## src/rtl/fetch_unit.sv

```systemverilog
// Instruction-fetch stage of the accumulator CPU: program counter, instruction
// register, sticky halt flag and saturating retired-instruction counter.
module fetch_unit #(
    parameter int unsigned ADDR_W = 5,
    parameter int unsigned OPC_W  = 3,
    parameter int unsigned CNT_W  = 16,
    parameter logic [ADDR_W-1:0] RST_PC = '0
) (
    input  logic                    clk,
    input  logic                    rst_n,
    input  logic [OPC_W+ADDR_W-1:0] imem_rdata,
    input  logic                    memIns_en,
    input  logic                    pc_en,
    input  logic                    pc_load,
    input  logic                    jmp,
    input  logic                    halt,
    output logic [ADDR_W-1:0]       pc_addr,
    output logic [OPC_W-1:0]        opcode,
    output logic [ADDR_W-1:0]       operand_addr,
    output logic                    ir_valid,
    output logic                    halted,
    output logic [CNT_W-1:0]        retired
);

    localparam int unsigned IR_W = OPC_W + ADDR_W;
    localparam logic [CNT_W-1:0] CNT_MAX = '1;

    logic [ADDR_W-1:0] pc_r;
    logic [ADDR_W-1:0] pc_next_s;
    logic [IR_W-1:0]   ir_r;
    logic [IR_W-1:0]   ir_next_s;
    logic              ir_valid_r;
    logic              ir_valid_next_s;
    logic              halted_r;
    logic              halted_next_s;
    logic [CNT_W-1:0]  retired_r;
    logic [CNT_W-1:0]  retired_next_s;
    logic              active_s;

    // Next-state logic: a pending or sticky halt blocks every strobe on this edge.
    always_comb begin
        pc_next_s       = pc_r;
        ir_next_s       = ir_r;
        ir_valid_next_s = ir_valid_r;
        halted_next_s   = halted_r;
        retired_next_s  = retired_r;
        active_s        = ~halted_r & ~halt;

        if (halt) begin
            halted_next_s = 1'b1;
        end else begin
            halted_next_s = halted_r;
        end

        if (active_s && memIns_en) begin
            ir_next_s       = imem_rdata;
            ir_valid_next_s = 1'b1;
        end else begin
            ir_next_s       = ir_r;
            ir_valid_next_s = ir_valid_r;
        end

        // Jump target comes from the IR as it stood before this edge.
        if (active_s && pc_en) begin
            case ({pc_load, jmp})
                2'b11:   pc_next_s = ir_r[ADDR_W-1:0];
                2'b10:   pc_next_s = pc_r + ADDR_W'(2);
                default: pc_next_s = pc_r + ADDR_W'(1);
            endcase
            if (retired_r == CNT_MAX) begin
                retired_next_s = retired_r;
            end else begin
                retired_next_s = retired_r + CNT_W'(1);
            end
        end else begin
            pc_next_s      = pc_r;
            retired_next_s = retired_r;
        end
    end

    // State registers with asynchronous reset.
    always_ff @(posedge clk or negedge rst_n) begin
        if (!rst_n) begin
            pc_r       <= RST_PC;
            ir_r       <= '0;
            ir_valid_r <= 1'b0;
            halted_r   <= 1'b0;
            retired_r  <= '0;
        end else begin
            pc_r       <= pc_next_s;
            ir_r       <= ir_next_s;
            ir_valid_r <= ir_valid_next_s;
            halted_r   <= halted_next_s;
            retired_r  <= retired_next_s;
        end
    end

    assign pc_addr      = pc_r;
    assign opcode       = ir_r[IR_W-1 -: OPC_W];
    assign operand_addr = ir_r[ADDR_W-1:0];
    assign ir_valid     = ir_valid_r;
    assign halted       = halted_r;
    assign retired      = retired_r;

endmodule
```

## config.mk

```make
export PLATFORM = asap7
export DESIGN_NAME = fetch_unit
export DESIGN_NICKNAME = d
export VERILOG_FILES = /design/src/rtl/fetch_unit.sv
export SDC_FILE = /design/constraint.sdc
export NUM_CORES = 1
export LEC_CHECK = 0
export BUFFER_PORTS_ARGS = -buffer_cell BUFx3_ASAP7_75t_R
export CORE_ASPECT_RATIO = 1.4
export CORE_MARGIN = 1
export CORE_UTILIZATION = 40
export CORNER = WC
export DETAILED_ROUTE_END_ITERATION = 8
export PLACE_DENSITY = 0.66
export SLEW_MARGIN = 5
export SYNTH_ARGS = -nofsm -noshare
export SYNTH_HDL_FRONTEND = slang
export SYNTH_SLANG_ARGS = --single-unit
export TNS_END_PERCENT = 30
```

## constraint.sdc

```tcl
# times in ps, capacitances in fF
create_clock -name clk -period 460 [get_ports clk]
set_input_delay 0 -clock clk [delete_from_list [all_inputs] [get_ports clk]]
set_output_delay 0 -clock clk [all_outputs]
set_load 1 [all_outputs]
```

==> results of run 1 <==
[final timing paths]
kind,start,to,slack (ps),depth (start not counted)
min in group asynchronous,rst_n,pc_addr[1]$_DFFE_PN0P_,19,4
max in group asynchronous,rst_n,retired[12]$_DFFE_PN0P_,385,4
setup / recovery,retired[1]$_DFFE_PN0P_,retired[15]$_DFFE_PN0P_,28,4
hold / removal,halt,retired[0]$_DFFE_PN0P_,5,4
setup reg to reg,retired[1]$_DFFE_PN0P_,retired[15]$_DFFE_PN0P_,28,4
hold reg to reg,retired[14]$_DFFE_PN0P_,retired[15]$_DFFE_PN0P_,90,1
[synthesized netlist by cell type]
| library cell | n |
|---|---|
| AND3x1 | 5 |
| AOI21x1 | 2 |
| AO32x1 | 2 |
| AND2x2 | 2 |
| OAI21x1 | 2 |
| AO221x1 | 2 |
| NAND2x1 | 7 |
| XOR2x2 | 1 |
| XNOR2x1 | 2 |
| AND4x2 | 1 |
| NOR2x1 | 12 |
| XNOR2x2 | 9 |
| INVx1 | 33 |
| INVx2 | 1 |
| DFFASRHQNx1 | 31 |
| OA21x2 | 6 |
| AO22x1 | 2 |
| NOR3x1 | 1 |
| AND4x1 | 1 |
| OR3x1 | 6 |
| OA211x2 | 1 |
| TIEHIx1 | 1 |
| BUFx2 | 6 |
| OR4x2 | 6 |
| AO21x1 | 14 |
| OR5x2 | 3 |
| AO33x2 | 1 |
| OR4x1 | 4 |
| OR2x2 | 2 |
[sequential cells by signal, summed over array words and instances (netlist names)]
name	flops
halted	1
ir_r	8
pc_addr	5
ir_valid	1
retired	16
[final cells by class]
class                      count  share of cell area (%)
multi-input combinational     94                    29.6
timing repair buffer          86                    20.2
clock buffer                   7                    2.16
sequential                    31                    34.2
inverter                      34                    4.37
tie                           31                    3.95
tap                           66                    5.60
[metrics by stage]
step | std cells | cell area [um^2] | setup WS [ps] | utilization [%]
after global routing | 349 | 34.4 | 19.1 | 59.5
after CTS | 349 | 34.4 | 29.5 | 59.5
after detailed placement | 309 | 31.2 | 35.3 | 54.1
final | 349 | 34.4 | 28.4 | 59.5
after global placement | 309 | 31.2 | 38.8 | 54.1
after floorplan | 196 | 25.2 | 10.0 | -
[cells in the final DEF, fill, tap and decap left out, drive strengths merged, types with 2 or more instances in the layout]
| master | instances |
|---|---|
| AOI21 | 2 |
| OR4 | 10 |
| NAND2 | 7 |
| OR3 | 6 |
| INV | 34 |
| AO32 | 2 |
| AO21 | 14 |
| BUF | 93 |
| DFFASRHQN | 31 |
| AO22 | 2 |
| AND3 | 5 |
| OR2 | 2 |
| NOR2 | 12 |
| OA21 | 6 |
| AND2 | 2 |
| AO221 | 2 |
| TIEHI | 31 |
| OAI21 | 2 |
| AND4 | 2 |
| OR5 | 3 |
| XNOR2 | 11 |
[routing by layer]
metal / share of wire, % / GRT usage [%] / vias to the layer above
M7: 0 / 0 / -
M4: 10 / 3.10 / 32
M1: - / - / 745
M5: 6.6 / 3.55 / 0
M3: 50 / 13.9 / 98
M6: 0 / 0 / 0
M2: 33 / 13.3 / 1018
[worst reg2reg max path, stage delays in order (launching register included)]
cell	delay (ps)
DFFASRHQNx1	101
OR4x1	70
OR5x2	106
OR5x2	100
OAI21x1	23
[cells by family after synthesis]
logic type	share of synthesized area, %
xor+xnor	8.18
other cells	0.183
flops	49.2
buf+inv	8.11
compound gates	14.0
simple gates	20.3
[power by group through the flow]
| stage | sequential [mW] | clock [mW] | combinational, mW |
|---|---|---|---|
| 3_3_place_gp | 0.0501 | 0 | 0.0123 |
| 5_1_grt | 0.0487 | 0.0452 | 0.0162 |
| 3_5_place_dp | 0.0502 | 0 | 0.0124 |
| 4_1_cts | 0.0487 | 0.0429 | 0.0152 |
| 2_1_floorplan | 0.0503 | 0 | 0.00625 |
| 6_report | 0.0487 | 0.0422 | 0.0152 |
[timing repair]
item,4_1_cts,5_1_grt
hold endpoints to repair,47,0
setup endpoints to repair,0,0
hold buffers,33,0
==> results.txt, run 1 <==
----------------------------------------------------
[Clock network]
  Clock slew at reported path FFs ... 48 ps
  Clock sink count ... 31
  Clock tree from TritonCTS ... done
  # resized after CTS ... 0
  Post-CTS setup buffer count ... 0
  H-tree levels ... 2
  Library cell used as clock root buffer ... BUFx2
  Buffer depth of the longest clock path ... 2
  Number of buffers added by the clock tree synthesis step ... 5
  Clock latency on the worst-skew pair ... 75 ps

[Placed design]
  I/O Buffers ... 45
  Final HPWL from detailed placement ... 351 um
  Final estimated routing congestion in global placement ... 0.511

[Logic synthesis]
  Cell accounting for the most synthesized area ... DFFASRHQNx1
  Synth Instances ... 166
  Area share of the largest cell type after synthesis ... 49.2%
  Avg Cell Area, Syn ... 0.144 um^2
  Proportion of synthesized chip area in sequential cells ... 49.2%
  Synth top area cells ... DFFASRHQNx1, INVx1, XNOR2x2, AO21x1, NOR2x1
  Yosys cell types ... 29
  #FFs+latches synth ... 31
  Mapped cell area ... 23.9 um^2
  Count of synthesis-stage warnings from yosys ... 1

[STA]
  Post-layout min period ... 432 ps
  Number of hold violations in the final report ... 0
  Fin crit share ... 93.8%
  Unrepaired setup endpoints after global routing ... no
  Hold Worst Slack ... 5.27 ps
  Setup TNS ... 0 ps
  Fin Clk Skew ... 7.95 ps
  Worst slew slack as a fraction of its limit ... 30.6%
  Pins Over Slew Limit ... 0
  Maximum operating frequency ... 2320 MHz
  Final setup violating endpoints ... 0
  Worst Max-Slew Pin Slew ... 222 ps

[GRT]
  Global-route wire length before repair ... 815 um
  Global route overflow ... 0
  Largest net degree at the start of global routing ... 32
  Number of global-route vias before repair ... 1,920
  Global router's overall resource usage ... 6.89%

[Critical path]
  Worst stage delay on the critical path ... 106 ps
  Maximum fanout along the worst path ... 6
  Category of the worst setup path capture point ... flip-flop
  Count of buffering cells on the critical path with inverters included ... 0
  Cell with the largest stage delay on the worst path ... OR5x2
  Critical Path Start Type ... flip-flop
  Data arrival time of the critical path ... 476 ps
  Cell-by-cell listing of the critical path ... OR4x1 > OR5x2 > OR5x2 > OAI21x1
  Top cell by count, worst path ... OR5x2
  WP data required ... 505 ps
  Category of the most critical setup path ... flip-flop to flip-flop
  Family with the most delay on the worst path ... simple AND/OR/NAND/NOR gates

[Routing]
  Number of detailed-route iterations in the first pass ... 2
  Detailed-routing wirelength on M2 ... 158 um
  Routed wl M4 ... 48 um
  Via count ... 1,893
  Wire length reported by the detailed router ... 482 um
  Per-cell via count in the routed design ... 5.42
  Violation count after the first detailed-routing iteration ... 19
  Final ANT Viol Nets ... 0
  DR WL/cell ... 1.38 um
  Wire length on M3 ... 242 um
  Residual DRC ... 0

[Floorplanning]
  Core area ... 57.7 um^2
  Die Outline Area ... 95.1 um^2
  Io pins ... 46
  Starting density of the core ... 41.4%
  Vertical die dimension ... 11.1 um
  Die Width ... 8.53 um
  Row Count ... 33

[Final layout]
  Fraction of final layout cells sized beyond drive strength 1 ... 44.5%
  Final net count ... 298
  Multi-input gate area ... 10.2 um^2
  Antenna diode count ... 0
  Sequential cell area in the final layout ... 11.8 um^2
  P&R area growth vs syn ... 43.8%
  Fill count ... 330

[Power]
  Internal power ... 0.0769 mW
  Lkg Pwr ... 386 nW
  Maximum vdd ir drop ... 1.09 mV
  Final total power ... 0.106 mW
  Switch share ... 27.1%
  Switching power summed over all nets ... 0.0287 mW
  Clock network fraction of total power ... 39.8%
  Logic pwr share ... 14.3%
  Part of the power in registers ... 45.9%
  Power per cell area ... 3090 nW/um^2

[Worst hold path]
  Path category of the worst min-delay check ... primary input to flip-flop

[Outcome]
  Status ... finished, final reports clean

[Run]
  Max-cap violations ... 0

----------------------------------------------------
No activity file was read; power rests on OpenSTA's default activity.
==> run 2, diff against run 1 <==
- BUFFER_PORTS_ARGS: -buffer_cell BUFx3_ASAP7_75t_R -> unset
- DONT_BUFFER_PORTS: unset -> 1
- PLACE_DENSITY: 0.66 -> unset
==> run 2 against run 1 <==
Net effect: register-to-register slack worse by 7 ps; clock power up 3%; sequential power about the same; core utilization down 4.7 points; setup slack worse by 6.8 ps; largest cell class unchanged; highest routed layer unchanged.
==> results.txt, run 2 (same netlist as run 1, synthesis figures left out) <==
----------------------------------------------------
[GRT]
  Global-route wire length before repair ... 840 um
  Global router's overall resource usage ... 7.07%
  Global route overflow ... 0
  Number of global-route vias before repair ... 1,841
  Largest net degree at the start of global routing ... 32

[STA]
  Worst slew slack as a fraction of its limit ... 29.9%
  Unrepaired setup endpoints after global routing ... no
  Worst Max-Slew Pin Slew ... 224 ps
  Maximum operating frequency ... 2280 MHz
  Pins Over Slew Limit ... 0
  Setup TNS ... 0 ps
  Fin crit share ... 95.3%
  Fin Clk Skew ... 7.25 ps
  Final setup violating endpoints ... 0
  Post-layout min period ... 438 ps
  Number of hold violations in the final report ... 0
  Hold Worst Slack ... 3.09 ps

[Critical path]
  Data arrival time of the critical path ... 481 ps
  WP data required ... 502 ps
  Category of the most critical setup path ... flip-flop to flip-flop
  Critical Path Start Type ... flip-flop
  Maximum fanout along the worst path ... 6
  Category of the worst setup path capture point ... flip-flop

[Run]
  Max-cap violations ... 0

[Routing]
  Violation count after the first detailed-routing iteration ... 51
  DR WL/cell ... 1.58 um
  Per-cell via count in the routed design ... 5.79
  Wire length reported by the detailed router ... 507 um
  Number of detailed-route iterations in the first pass ... 3
  Residual DRC ... 0
  Final ANT Viol Nets ... 0
  Via count ... 1,858

[Floorplanning]
  Core area ... 57.7 um^2
  Io pins ... 46
  Die Outline Area ... 95.1 um^2
  Row Count ... 33
  Die Width ... 8.53 um
  Vertical die dimension ... 11.1 um
  Starting density of the core ... 41.4%

[Clock network]
  Clock sink count ... 31
  H-tree levels ... 2
  Buffer depth of the longest clock path ... 2
  Post-cts hold buffer count ... 48
  # resized after CTS ... 0
  Library cell used as clock root buffer ... BUFx2
  Clock tree from TritonCTS ... done
  Post-CTS setup buffer count ... 0
  Clock slew at reported path FFs ... 47 ps
  Number of buffers added by the clock tree synthesis step ... 5
  Clock latency on the worst-skew pair ... 75 ps

[Power]
  Lkg Pwr ... 313 nW
  Part of the power in registers ... 46.5%
  Logic pwr share ... 12.1%
  Final total power ... 0.105 mW
  Internal power ... 0.0756 mW
  Clock network fraction of total power ... 41.4%
  Switch share ... 27.6%
  Power per cell area ... 3310 nW/um^2
  Maximum vdd ir drop ... 0.901 mV
  Switching power summed over all nets ... 0.0289 mW

[Placed design]
  Final estimated routing congestion in global placement ... 0.541
  I/O Buffers ... 0
  Final HPWL from detailed placement ... 361 um
  Number of placed cells counting well taps ... 264

[Final layout]
  Largest register FFs ... 16
  Final standard cell count with taps included and fillers excluded ... 321
  Fill count ... 344
  Leading cell type in the layout, fill and taps excluded ... BUFx2
  Fraction of final layout cells sized beyond drive strength 1 ... 38.4%
  P&R area growth vs syn ... 32.5%
  Final net count ... 269
  Antenna diode count ... 0
  Top library cells by usage in the layout, fill and taps aside ... BUFx2, INVx1, DFFASRHQNx1, TIEHIx1, AO21x1

[Outcome]
  Status ... finished, final reports clean

[Worst hold path]
  Path category of the worst min-delay check ... primary input to asynchronous set/reset pin

----------------------------------------------------
-- run 2: cell types whose count changed in the layout (fill, tap and decap cells not counted) --
| cell | delta |
|---|---|
| BUFx2 | +16 |
| INVx3 | +1 |
| BUFx3 | -45 |
-- run 2: final cells by class --
| class | count | area (um^2) | area share [%] |
|---|---|---|---|
| clock buffer | 7 | 0.744 | 2.35 |
| tie | 31 | 1.36 | 4.28 |
| timing repair buffer | 57 | 4.16 | 13.1 |
| multi-input combinational | 94 | 10.2 | 32.1 |
| clock inverter | 1 | 0.0729 | 0.230 |
| tap | 66 | 1.92 | 6.08 |
| inverter | 34 | 1.50 | 4.74 |
| sequential | 31 | 11.8 | 37.1 |
-- run 2: per-layer routing --
layer	GRT usage, %	vias up	wire (um)
M6	0	0	0
M5	2.33	0	27
M2	13.7	1020	162
M1	-	691	-
M7	0	-	0
M4	2.55	35	46
M3	15.7	112	270
-- run 2: path summary, 6_finish.rpt --
check	from	end	slack, ps	cells past startpoint
setup reg to reg	retired[6]$_DFFE_PN0P_	retired[15]$_DFFE_PN0P_	22	4
max in group asynchronous	rst_n	ir_r[6]$_DFFE_PN0P_	406	3
setup / recovery	retired[6]$_DFFE_PN0P_	retired[15]$_DFFE_PN0P_	22	4
min in group clk	jmp	pc_addr[1]$_DFFE_PN0P_	7	5
hold reg to reg	retired[14]$_DFFE_PN0P_	retired[15]$_DFFE_PN0P_	87	1
hold / removal	rst_n	halted$_DFFE_PN0P_	3	3
-- run 2: metrics by stage --
step	cell area (um^2)	setup slack (ps)	util (%)
after CTS	31.6	21.6	54.7
after global placement	27.3	39.6	47.2
after floorplan	25.2	10.0	-
after detailed placement	27.3	29.4	47.2
final	31.7	21.6	54.8
after global routing	31.7	13.2	54.8
-- run 2: power groups by stage --
| stage | sequential [mW] | combinational (mW) | clock (mW) |
|---|---|---|---|
| floorplan | 0.0503 | 0.00625 | 0 |
| global placement | 0.0501 | 0.00665 | 0 |
| detailed placement | 0.0501 | 0.00675 | 0 |
| CTS | 0.0487 | 0.0125 | 0.0443 |
| global route | 0.0487 | 0.0135 | 0.0460 |
| finish | 0.0487 | 0.0127 | 0.0434 |
-- run 2: worst max-delay path, cell delays in order (launching register included) --
cell and delay (ps):
DFFASRHQNx1 109, OR4x1 68, OR5x2 104, OR5x2 101, OAI21x1 23
==> run 3, diff against run 2 <==
- clock period: 460 -> 370 ps (I/O delays scaled with it)
==> run 3 against run 2 <==
Net effect: die area stayed put; design area is 0.46% higher; setup slack worse by 63 ps; non-clock buffer count is 5 higher; core utilization is 0.25 points higher; clock skew is 1.5 ps lower; the run now ends with setup timing unresolved; critical endpoint is now retired[10]$_DFFE_PN0P_; via count is 1.8% lower; largest power group unchanged; sequential power is 24% higher; worst hold slack better by 0.78 ps; power is 6.9% higher; count of clock-buffer cells in the layout is 1 lower.
==> results.txt, run 3 (same netlist as run 1, synthesis figures left out) <==
----------------------------------------------------
[Outcome]
  Status ... complete, but fails checks
  Failing checks ... setup timing

[Clock network]
  Library cell used as clock root buffer ... BUFx2
  Buffer depth of the longest clock path ... 2
  Clock tree from TritonCTS ... done
  Number of buffers added by the clock tree synthesis step ... 5
  H-tree levels ... 2
  Clock sink count ... 31
  Clock latency on the worst-skew pair ... 72 ps
  Clock slew at reported path FFs ... 41 ps

[STA]
  Fin crit share ... 111%
  Worst slew slack as a fraction of its limit ... 34.4%
  Fin Clk Skew ... 5.73 ps
  Maximum operating frequency ... 2430 MHz
  Unrepaired setup endpoints after global routing ... yes
  Setup TNS ... -335 ps
  Number of hold violations in the final report ... 0
  Final setup violating endpoints ... 13
  Post-layout min period ... 411 ps
  Pins Over Slew Limit ... 0
  Worst Max-Slew Pin Slew ... 210 ps
  Least setup slack across all paths after layout ... -41.2 ps

[Final layout]
  Final net count ... 274
  Top library cells by usage in the layout, fill and taps aside ... BUFx2, INVx1, DFFASRHQNx1, TIEHIx1, AO21x1
  Antenna diode count ... 0
  Largest register FFs ... 16
  Final standard cell count with taps included and fillers excluded ... 324
  P&R area growth vs syn ... 33.1%
  Fraction of final layout cells sized beyond drive strength 1 ... 40.3%
  Leading cell type in the layout, fill and taps excluded ... BUFx2

[Worst hold path]
  Hold Path Cell Cnt ... 3
  Hold Path Origin ... memIns_en
  Terminating pin of the worst hold path ... ir_valid$_DFFE_PN0P_
  Path category of the worst min-delay check ... primary input to flip-flop

[Routing]
  Per-cell via count in the routed design ... 5.63
  Violation count after the first detailed-routing iteration ... 48
  Routed wl M4 ... 54 um
  Wire length reported by the detailed router ... 504 um
  Via count ... 1,824
  Number of detailed-route iterations in the first pass ... 3
  Detailed-routing wirelength on M2 ... 152 um
  DR WL/cell ... 1.56 um
  Residual DRC ... 0
  Wire length on M3 ... 280 um
  Final ANT Viol Nets ... 0

[Critical path]
  Reg2reg end ... retired[10]$_DFFE_PN0P_
  Category of the most critical setup path ... flip-flop to flip-flop
  Cell with the largest stage delay on the worst path ... DFFASRHQNx1
  Worst stage delay on the critical path ... 101 ps
  Depth of the worst register-to-register path ... 4
  Category of the worst setup path capture point ... flip-flop
  WP data required ... 415 ps
  Data arrival time of the critical path ... 456 ps
  Cell-by-cell listing of the critical path ... OR4x1 > OR5x2 > OR4x2 > XNOR2x2
  Origin of the critical flop-to-flop path ... retired[3]$_DFFE_PN0P_
  Maximum fanout along the worst path ... 6
  Slack of the worst reg-to-reg path ... -41 ps
  Critical Path Start Type ... flip-flop

[Power]
  Maximum vdd ir drop ... 0.964 mV
  Final total power ... 0.112 mW
  Power per cell area ... 3520 nW/um^2
  Lkg Pwr ... 328 nW

[Floorplanning]
  Vertical die dimension ... 11.1 um
  Die Width ... 8.53 um
  Io pins ... 46
  Starting density of the core ... 41.4%
  Core area ... 57.7 um^2
  Row Count ... 33
  Die Outline Area ... 95.1 um^2

[GRT]
  Number of global-route vias before repair ... 1,860
  Global-route wire length before repair ... 827 um
  Global route overflow ... 0
  Largest net degree at the start of global routing ... 32
  Global router's overall resource usage ... 6.99%

[Placed design]
  Post-place setup slack ... -55.8 ps
  Final HPWL from detailed placement ... 382 um
  Number of placed cells counting well taps ... 279
  Final estimated routing congestion in global placement ... 0.577
  I/O Buffers ... 0

[Run]
  Max-cap violations ... 0

----------------------------------------------------
## run 3: cell types whose count changed in the layout (fill, tap and decap cells not counted), sizes merged
cell	before	now
INV	35	34
BUF	64	68
## run 3: layer usage
metal	global-route usage, %	vias to the layer above	part of all wire (%)
M1	-	697	-
M2	12.7	974	30
M3	15.8	120	56
M4	3.41	33	11
M5	1.89	0	3.4
M6	0	0	0
M7	0	-	0
## run 3: final cells by class
type / count / area, um^2
Timing Repair Buffer: 62 / 4.64
Multi-Input combinational cell: 94 / 10.2
Tap cell: 66 / 1.92
Sequential cell: 31 / 11.8
Tie cell: 31 / 1.36
Fill cell: 323 / 25.9
Inverter: 34 / 1.50
Clock buffer: 6 / 0.437
## run 3: worst max-delay path: cells and delay by family, from the launching register on
kind,cells,cell delay [ps]
AND/OR/NAND/NOR,3,238
XOR/XNOR,1,45
flip-flops,1,101
## run 3: how the worst max path moves through the flow
| stage | from | to | slack, ps | depth (start not counted) |
|---|---|---|---|---|
| after CTS | retired[2]$_DFFE_PN0P_ | retired[10]$_DFFE_PN0P_ | -52 | 4 |
| after floorplan | retired[4]$_DFFE_PN0P_ | retired[15]$_DFFE_PN0P_ | -75 | 4 |
| after global routing | retired[4]$_DFFE_PN0P_ | retired[10]$_DFFE_PN0P_ | -48 | 4 |
| after detailed placement | retired[3]$_DFFE_PN0P_ | retired[14]$_DFFE_PN0P_ | -56 | 4 |
| after global placement | retired[3]$_DFFE_PN0P_ | retired[15]$_DFFE_PN0P_ | -48 | 4 |
| final | retired[3]$_DFFE_PN0P_ | retired[10]$_DFFE_PN0P_ | -41 | 4 |
## run 3: metrics by stage
step                      util [%]  instance area, um^2  hold WS, ps
after floorplan                  -                 25.2        -28.2
after global placement        49.3                 28.5        -27.0
after detailed placement      49.3                 28.5        -27.1
after CTS                     54.9                 31.7        0.930
after global routing          55.1                 31.8        0.419
final                         55.1                 31.8         3.86
## run 3: what timing repair did
action / 4_1_cts / 5_1_grt
cloned: 0 / 0
hold endpoints to repair: 52 / 1
gates resized for setup: 2 / 3
endpoints found under the setup margin: 15 / 16
hold buffers: 37 / 1
setup buffers: 1 / 0
pin swaps: 10 / 4
## run 3: power breakdown
group	total, mW	switching, mW	internal [mW]	leakage [nW]
sequential	0.0602	0.000800	0.0594	79.2
clock	0.0362	0.0233	0.0128	5.66
combinational	0.0156	0.00859	0.00678	243
total	0.112	0.0327	0.0790	328
